$ cat src/rtl/key_scheduler_if.sv
// Key-write handshake bundle for key_scheduler.
// Master issues slot writes; slave accepts them with cfg_ready.
interface key_scheduler_if #(
  parameter int KEY_W = 16
);
  logic             cfg_valid;
  logic             cfg_ready;
  logic [2:0]       cfg_idx;
  logic [KEY_W-1:0] cfg_key;

  modport master (
    output cfg_valid,
    output cfg_idx,
    output cfg_key,
    input  cfg_ready
  );

  modport slave (
    input  cfg_valid,
    input  cfg_idx,
    input  cfg_key,
    output cfg_ready
  );
endinterface

$ cat src/rtl/key_scheduler.sv
// Key slot store and windowed key sequencer
// feeding the key bus of a locked FSM.
module key_scheduler #(
  parameter int KEY_W    = 16,
  parameter int NUM_KEYS = 5,
  parameter int WIN_LEN  = 10
) (
  input  logic             clk,
  input  logic             rst,
  key_scheduler_if.slave   cfg,
  input  logic             arm,
  input  logic             stop,
  output logic [KEY_W-1:0] key_out,
  output logic [2:0]       win_idx,
  output logic [6:0]       cnt,
  output logic             running,
  output logic             all_loaded,
  output logic             err
);

  localparam logic [6:0] LAST_CNT = 7'(NUM_KEYS * WIN_LEN - 1);
  localparam logic [6:0] LAST_SUB = 7'(WIN_LEN - 1);
  localparam logic [3:0] NK       = 4'(NUM_KEYS);

  typedef enum logic [1:0] {
    IDLE = 2'd0,
    RUN  = 2'd1,
    HOLD = 2'd2
  } state_t;

  state_t r_state;
  state_t w_next;

  logic [KEY_W-1:0]    r_slot [NUM_KEYS];
  logic [NUM_KEYS-1:0] r_loaded;
  logic [KEY_W-1:0]    r_key;
  logic [6:0]          r_cnt;
  logic [6:0]          r_sub;
  logic [2:0]          r_win;
  logic                r_err;

  logic                w_idle;
  logic                w_wr;
  logic                w_idx_ok;
  logic                w_all;
  logic                w_go;
  logic                w_arm_err;
  logic [6:0]          w_cnt_n;
  logic [6:0]          w_sub_n;
  logic [2:0]          w_win_n;
  logic [KEY_W-1:0]    w_slot0;

  assign w_idle    = (r_state == IDLE);
  assign w_wr      = w_idle && cfg.cfg_valid;
  assign w_idx_ok  = ({1'b0, cfg.cfg_idx} < NK);
  assign w_all     = &r_loaded;
  // arm is judged on the mask from before any same-cycle write
  assign w_go      = w_idle && arm && !stop && w_all;
  assign w_arm_err = w_idle && arm && !stop && !w_all;
  assign w_slot0   = (w_wr && cfg.cfg_idx == 3'd0)
                   ? cfg.cfg_key : r_slot[0];

  // sub-window counter keeps win_idx free of a divider
  always_comb begin
    w_cnt_n = r_cnt + 7'd1;
    w_sub_n = r_sub + 7'd1;
    w_win_n = r_win;
    if (r_cnt == LAST_CNT) begin
      w_cnt_n = '0;
      w_sub_n = '0;
      w_win_n = '0;
    end else if (r_sub == LAST_SUB) begin
      w_sub_n = '0;
      w_win_n = r_win + 3'd1;
    end
  end

  always_ff @(posedge clk) begin
    if (rst) r_state <= IDLE;
    else     r_state <= w_next;
  end

  always_comb begin
    w_next = r_state;
    unique case (1'b1)
      (r_state == IDLE): if (w_go) w_next = RUN;
      (r_state == RUN):  if (stop) w_next = HOLD;
      (r_state == HOLD): begin
        if (stop)     w_next = IDLE;
        else if (arm) w_next = RUN;
      end
      default: w_next = IDLE;
    endcase
  end

  always_ff @(posedge clk) begin
    if (rst) begin
      for (int i = 0; i < NUM_KEYS; i++) r_slot[i] <= '0;
      r_loaded <= '0;
      r_err    <= 1'b0;
      r_key    <= '0;
      r_cnt    <= '0;
      r_sub    <= '0;
      r_win    <= '0;
    end else begin
      if (w_wr) begin
        if (w_idx_ok) begin
          r_slot[cfg.cfg_idx]   <= cfg.cfg_key;
          r_loaded[cfg.cfg_idx] <= 1'b1;
        end else begin
          r_err <= 1'b1;
        end
      end
      if (w_arm_err) r_err <= 1'b1;
      if (w_go) begin
        r_cnt <= '0;
        r_sub <= '0;
        r_win <= '0;
        r_key <= w_slot0;
      end else if (r_state == RUN) begin
        r_cnt <= w_cnt_n;
        r_sub <= w_sub_n;
        r_win <= w_win_n;
        r_key <= r_slot[w_win_n];
      end else if (r_state == HOLD && stop) begin
        r_cnt <= '0;
        r_sub <= '0;
        r_win <= '0;
        r_key <= '0;
      end
    end
  end

  assign cfg.cfg_ready = w_idle;
  assign key_out       = r_key;
  assign cnt           = r_cnt;
  assign win_idx       = r_win;
  assign running       = (r_state == RUN);
  assign all_loaded    = w_all;
  assign err           = r_err;

endmodule

$ cat src/flat_wrapper.sv
// flat-port wrapper written by rule: the top's interface ports become plain ports
module key_scheduler_flat 
#(
  parameter int KEY_W    = 16,
  parameter int NUM_KEYS = 5,
  parameter int WIN_LEN  = 10
)
  (clk, rst, arm, stop, key_out, win_idx, cnt, running, all_loaded, err, cfg_cfg_valid, cfg_cfg_idx, cfg_cfg_key, cfg_cfg_ready);
  key_scheduler_if #(.KEY_W(KEY_W)) cfg_i ();
  input  logic clk;
  input  logic rst;
  input  logic arm;
  input  logic stop;
  output logic [KEY_W-1:0] key_out;
  output logic [2:0] win_idx;
  output logic [6:0] cnt;
  output logic running;
  output logic all_loaded;
  output logic err;
  input wire logic [$bits(cfg_i.cfg_valid)-1:0] cfg_cfg_valid;
  input wire logic [$bits(cfg_i.cfg_idx)-1:0] cfg_cfg_idx;
  input wire logic [$bits(cfg_i.cfg_key)-1:0] cfg_cfg_key;
  output wire logic [$bits(cfg_i.cfg_ready)-1:0] cfg_cfg_ready;
  assign cfg_i.cfg_valid = cfg_cfg_valid;
  assign cfg_i.cfg_idx = cfg_cfg_idx;
  assign cfg_i.cfg_key = cfg_cfg_key;
  assign cfg_cfg_ready = cfg_i.cfg_ready;
  key_scheduler #(.KEY_W(KEY_W), .NUM_KEYS(NUM_KEYS), .WIN_LEN(WIN_LEN)) u_core (.clk(clk), .rst(rst), .cfg(cfg_i), .arm(arm), .stop(stop), .key_out(key_out), .win_idx(win_idx), .cnt(cnt), .running(running), .all_loaded(all_loaded), .err(err));
endmodule
$ cat config.mk
export PLATFORM = ihp-sg13g2
export DESIGN_NAME = key_scheduler_flat
export DESIGN_NICKNAME = d
export VERILOG_FILES = /design/src/rtl/key_scheduler_if.sv /design/src/rtl/key_scheduler.sv /design/src/flat_wrapper.sv
export SDC_FILE = /design/constraint.sdc
export NUM_CORES = 1
export LEC_CHECK = 0
export BUFFER_PORTS_ARGS = -buffer_cell sg13g2_buf_2
export CORE_ASPECT_RATIO = 1.4
export CORE_MARGIN = 20
export CORE_UTILIZATION = 45
export DETAILED_ROUTE_END_ITERATION = 8
export PLACE_DENSITY = 0.64
export REMOVE_ABC_BUFFERS = 1
export SLEW_MARGIN = 20
export SYNTH_ARGS = -nofsm -noshare
export SYNTH_HDL_FRONTEND = slang
export SYNTH_SLANG_ARGS = --single-unit
$ cat constraint.sdc
create_clock -name clk -period 1.3 [get_ports clk]
set_input_delay 0.195 -clock clk [delete_from_list [all_inputs] [get_ports clk]]
set_output_delay 0.195 -clock clk [all_outputs]
set_load 0.01 [all_outputs]
* Word level (Yosys, flattened, before mapping)
Memory sizes are Yosys's and may differ from the RTL's. Index checks and enable logic that the tools add are counted.
Storage, ports and cells: bits in registers 41, latch bits 0, bits in writable memories 80, ROM bits 0, output and inout port bits 30, logic and storage cells 77, memories kept 1
Cells by class: add/subtract/negate cells 3, multipliers 0, divide/modulo/power cells 0, order comparisons 3, eq/ne operators 8, shifts and indexed selects 0, muxes and demuxes 33, bitwise operators 1, reduce and logical (&&, ||, !) cells 21
Memories:
- u_core.r_slot | words 5, bits a word 16, rd ports 2, clocked after Yosys merged registers in 0, wr ports 5, line key_scheduler.sv:34 | logic [KEY_W-1:0] r_slot [NUM_KEYS];
Operators with widths (count):
- $mux 16 | 5
- $mux 7 | 6
- $reduce_or 16->1 | 1
- $mux 3 | 5
- $add 7x1->7 const B | 2
- $mux 1 | 11
- $logic_and 1x1->1 | 8
- $mux 2 | 4
- $eq 7x4->1 const B | 1
- $eq 7x6->1 const B | 1
- $ne 2x2->1 const B | 3
- $pmux 2 s3 | 1
- $or 5x5->5 | 1
- $reduce_and 5->1 | 1
- $lt 3x4->1 const B | 1
- $reduce_and 2->1 | 2
- $reduce_bool 2->1 | 2
- $add 3x1->3 const B | 1
- $demux 1 s3 | 1
- $ge 3x1->1 const B | 1
- $logic_not 3->1 | 1
- $lt 3x3->1 const B | 1
- $ne 3x3->1 const B | 1
- $reduce_and 3->1 | 1
- other kinds (6) | 7

* Longest topological paths before layout
word-level depth 7, gate-level depth with buffers 10

* Worst setup path after synthesis
Ideal clock, no wire load.
kind flip-flop to flip-flop, start point register u_core.r_win[0], in the netlist u_core.win_idx[0], end point register u_core.r_key[4], in the netlist u_core.key_out[4], setup time 0.135 ns, data arrival time 1.279 ns, data required time 1.165 ns, setup slack -0.114 ns, cell stages (with the launch flop) 10, path through dfrbpq_1 > buf_4 > nor2b_1 > and4_1 > buf_4 > nor4_2 > buf_8 > a22oi_1 > a221oi_1 > a221oi_1
Between the ends: longest elaborated chain between the ends 6
Ends and longest elaborated chain:
- start, declared | line key_scheduler.sv:39 | logic [2:0] r_win;
- start signal, assigned | line key_scheduler.sv:123 | r_win <= w_win_n;
- $add 3x1->3 | line key_scheduler.sv:74 | w_win_n = r_win + 3'd1;
- $mux 3 (*) | line key_scheduler.sv:72 | end else if (r_sub == LAST_SUB) begin
- $mux 3 (*) | line key_scheduler.sv:68 | if (r_cnt == LAST_CNT) begin
- $mem_v2 5x16 (*)
- $mux 16 (*) | line key_scheduler.sv:120 | end else if (r_state == RUN) begin
- $mux 16 (*) | line key_scheduler.sv:115 | if (w_go) begin
- end signal, assigned | line key_scheduler.sv:119 | r_key <= w_slot0;
- end signal, assigned | line key_scheduler.sv:124 | r_key <= r_slot[w_win_n];
- end, declared | line key_scheduler.sv:36 | logic [KEY_W-1:0] r_key;
Every way passes the cells marked *; elsewhere a longest branch is shown, timed or not. A chain may end at the register's enable or synchronous reset.

* Final worst setup path
start point register u_core.r_sub[3], end point register u_core.r_key[13], in the netlist u_core.key_out[13]
Between the ends: longest elaborated chain between the ends 6
Ends and longest elaborated chain:
- start, declared | line key_scheduler.sv:38 | logic [6:0] r_sub;
- start signal, assigned | line key_scheduler.sv:122 | r_sub <= w_sub_n;
- $eq 7x4->1 | line key_scheduler.sv:72
- $mux 3 | line key_scheduler.sv:72
- $mux 3 | line key_scheduler.sv:68
- $mem_v2 5x16
- $mux 16 | line key_scheduler.sv:120
- $mux 16 | line key_scheduler.sv:115
No other way between the ends.

==> results.cfg <==
[final_layout]
seqCellArea_um2 = 5930
multi_input_area_um2 = 4670
fillers = 1262
nets = 1008
final_cell_area_um2 = 15600
area_growth_pct = 36.8
diodes = 0
drive_above_1_share = 0.203

[floorplanning]
die_area_um2 = 39800
die_h_um = 228
initial_core_util = 0.459
taps = 0
num_io_pins = 54
row_count = 49
core-area_um2 = 24800
die_w_um = 174

[global_route]
grt.busiest_layer = Metal2
grt_pass1_wl_um = 38100
metal3_usage = 0.112
grt_start_max_net_pins = 17
grt_usage = 0.0838
metal4_usage = 0.00654
antenna_found_initial = 0
use_metal2 = 0.233
first_global_vias = 5706
grt_overflow = 0

[timing]
finalHoldViolCount = 0
hold_slack_ns = 0.0315
drv_fanout = 1
max_freq_mhz = 704
fin_crit_sh = 1.09
rsz0062_at_grt = yes
slew_headroom = 0.887
clock_skew_ns = 0.00380
period_needed_ns = 1.42
slew_violations = 0
fin_tns_setup_ns = -1.39
setup-violations-final = 16
setup_slack_ns = -0.120
worst_pin_slew_ns = 0.284

[synth]
synth_area_um2 = 11400
synthCells = 659
yosysWarningCount = 3
ys_ff_latch = 121
synth.largest_area_cell = dfrbpq_1
synth.top_cell.area_share = 0.521
synth_cell_types = 33
synth_area_leaders = dfrbpq_1 52%, mux2_1 7.8%, nand2_1 4.1%, a221oi_1 3.8%, a21o_1 3.8%
avgSynthCellArea_um2 = 17.3
synth.yosys.seq_area_share = 0.521

[clocking]
clk_path_buf_depth = 3
cts_tree = done
cts-root-buf = buf_8
clk_pin_slew_worst_paths_ns = 0.02
cts.sinks = 121
insertion_delay_ns = 0.36
cts_made_buffers = 49
htree_levels = 5

[drt]
vias = 5559
wl_per_cell_um = 24.8
totalWireLength_um = 24600
drtIter0Drc = 279
vias_per_cell = 5.62
post-route-drc-count = 0
drtPass1Iterations = 4
detail-route-antenna-nets = 0

[place]
dpl.hpwl_um = 17800
place.gp.congestion = 0.484
place_ws_ns = -0.129
io_buffer_count = 53
placed_cell_area_um2 = 13500

[pwr]
leakagePower_nw = 684
ir_drop_mv = 13.7
cellPowerDensity_nw_per_um2 = 676
power.total_w = 0.0105

[setup_path]
crit_fanout = 7
reg2reg_slack_ns = -0.12
reg2reg_to = u_core.key_out[13]
end_kind = register
cp_slowest_stage_delay_ns = 0.22
r2r_cells = 8
path_cells = nor2b_2, buf_1, and4_2, nand4_1, nand3_1, buf_8, nand2_1, a221oi_1
worst-path-buf-inv = 2
cp-start-kind = register
slowest_stage = and4_2
r2r_start = u_core.r_sub[3]
crit_type = reg2reg
crit_family = simple AND/OR/NAND/NOR gates
crit_arrival_ns = 1.63
critPathLaunch = u_core.r_sub[3]
cp.required_ns = 1.51

[hold_path]
hold_depth = 3
hold_path.startpoint = cfg_cfg_key[1]
hold_path.class = in2reg
whs_endpoint = u_core.r_slot[1][1]

[run_status]
violations = fanout limit, setup timing
status = complete, but fails checks

[flow_run]
cap_viol_max_count = 0
how the worst max path moves through the flow:
stage / slack, ns / cells after the start / end
4_1_cts: -0.09 / 9 / u_core.key_out[6]
3_3_place_gp: -0.08 / 8 / u_core.key_out[6]
5_1_grt: -0.24 / 9 / u_core.key_out[11]
6_report: -0.12 / 8 / u_core.key_out[13]
2_1_floorplan: -0.66 / 6 / u_core.key_out[10]
3_5_place_dp: -0.13 / 7 / u_core.key_out[6]
what timing repair did:
action / CTS / global route
hold buffers: 0 / 0
setup endpoints to repair: 52 / 72
resized for setup: 21 / 24
hold endpoints to repair: 0 / 0
pin swaps: 36 / 34
setup buffers: 21 / 15
worst min-delay path, stage by stage:
cell     delay (ns)
buf_2          0.08
nand2_1        0.04
o21ai_1        0.04
report_power, final:
| group | total [W] | internal (W) | switching (W) |
|---|---|---|---|
| Sequential | 0.00514 | 0.00512 | 0.0000160 |
| Combinational | 0.000302 | 0.000126 | 0.000176 |
| Clock | 0.00508 | 0.00365 | 0.00143 |
| Total | 0.0105 | 0.00890 | 0.00162 |
kinds of logic after synthesis:
logic type / after synthesis / share of synthesized area
compound gates: 139 / 0.139
xor+xnor: 10 / 0.0128
buf+inv: 110 / 0.0737
flops: 121 / 0.521
mux: 49 / 0.0781
other cells: 1 / 0.000638
simple gates: 229 / 0.175
cell usage after synthesis:
| master | count |
|---|---|
| buf_2 | 9 |
| nor2b_1 | 23 |
| nand2_2 | 10 |
| nor3_2 | 2 |
| tiehi | 1 |
| o21ai_1 | 25 |
| nor2_1 | 40 |
| nor3_1 | 24 |
| nand4_1 | 8 |
| a21o_1 | 34 |
| or2_1 | 5 |
| and4_1 | 2 |
| dfrbpq_1 | 121 |
| a221oi_1 | 30 |
| mux2_1 | 49 |
| buf_4 | 4 |
| nor2b_2 | 1 |
| buf_1 | 34 |
| a21oi_1 | 32 |
| inv_1 | 57 |
| nor4_1 | 1 |
| nand2_1 | 64 |
| nor2_2 | 2 |
| xnor2_1 | 4 |
| or4_1 | 3 |
| nor4_2 | 1 |
| xor2_1 | 6 |
| nand3b_1 | 2 |
| a22oi_1 | 18 |
| nand2b_1 | 26 |
| buf_8 | 6 |
| nand3_1 | 12 |
| and2_1 | 3 |
per-stage QoR:
step                       util  instances
after floorplan               -        726
after global placement    0.546        904
after detailed placement  0.546        904
after CTS                 0.620        980
after global routing      0.627        989
final                     0.627        989
flip-flops by register name, indices dropped and copies added (netlist names):
register / count
u_core.cnt: 7
u_core.err: 1
u_core.key_out: 16
u_core.r_loaded: 5
u_core.r_slot: 80
u_core.r_state: 2
u_core.r_sub: 7
u_core.win_idx: 3
final cells by class:
class,instances,share of cell area
timing repair buffer,207,0.143
tie,121,0.0564
clock inverter,7,0.00245
clock buffer,49,0.0966
sequential,121,0.381
inverter,57,0.0202
multi-input combinational,427,0.300
cells in the final DEF, fill, tap and decap left out, types with 5 or more instances in the layout:
cell type,n
tiehi,121
dfrbpq_1,119
buf_1,92
buf_2,77
inv_1,62
nand2_1,62
buf_8,60
mux2_1,49
nor2_1,37
a21o_1,33
a21oi_1,30
a221oi_1,30
nand2b_1,25
o21ai_1,25
nor3_1,22
nor2b_1,20
a22oi_1,18
buf_16,18
nand2_2,12
nand3_1,12
buf_4,9
nand4_1,8
xor2_1,6
or2_1,5
nor2_2,5
routing by layer:
layer | share of wire | wire, um
Metal2 | 0.58 | 14200
Metal3 | 0.37 | 9120
Metal4 | 0.052 | 1280
Metal5 | 0 | 0
Power figures use the tool's default switching activity.
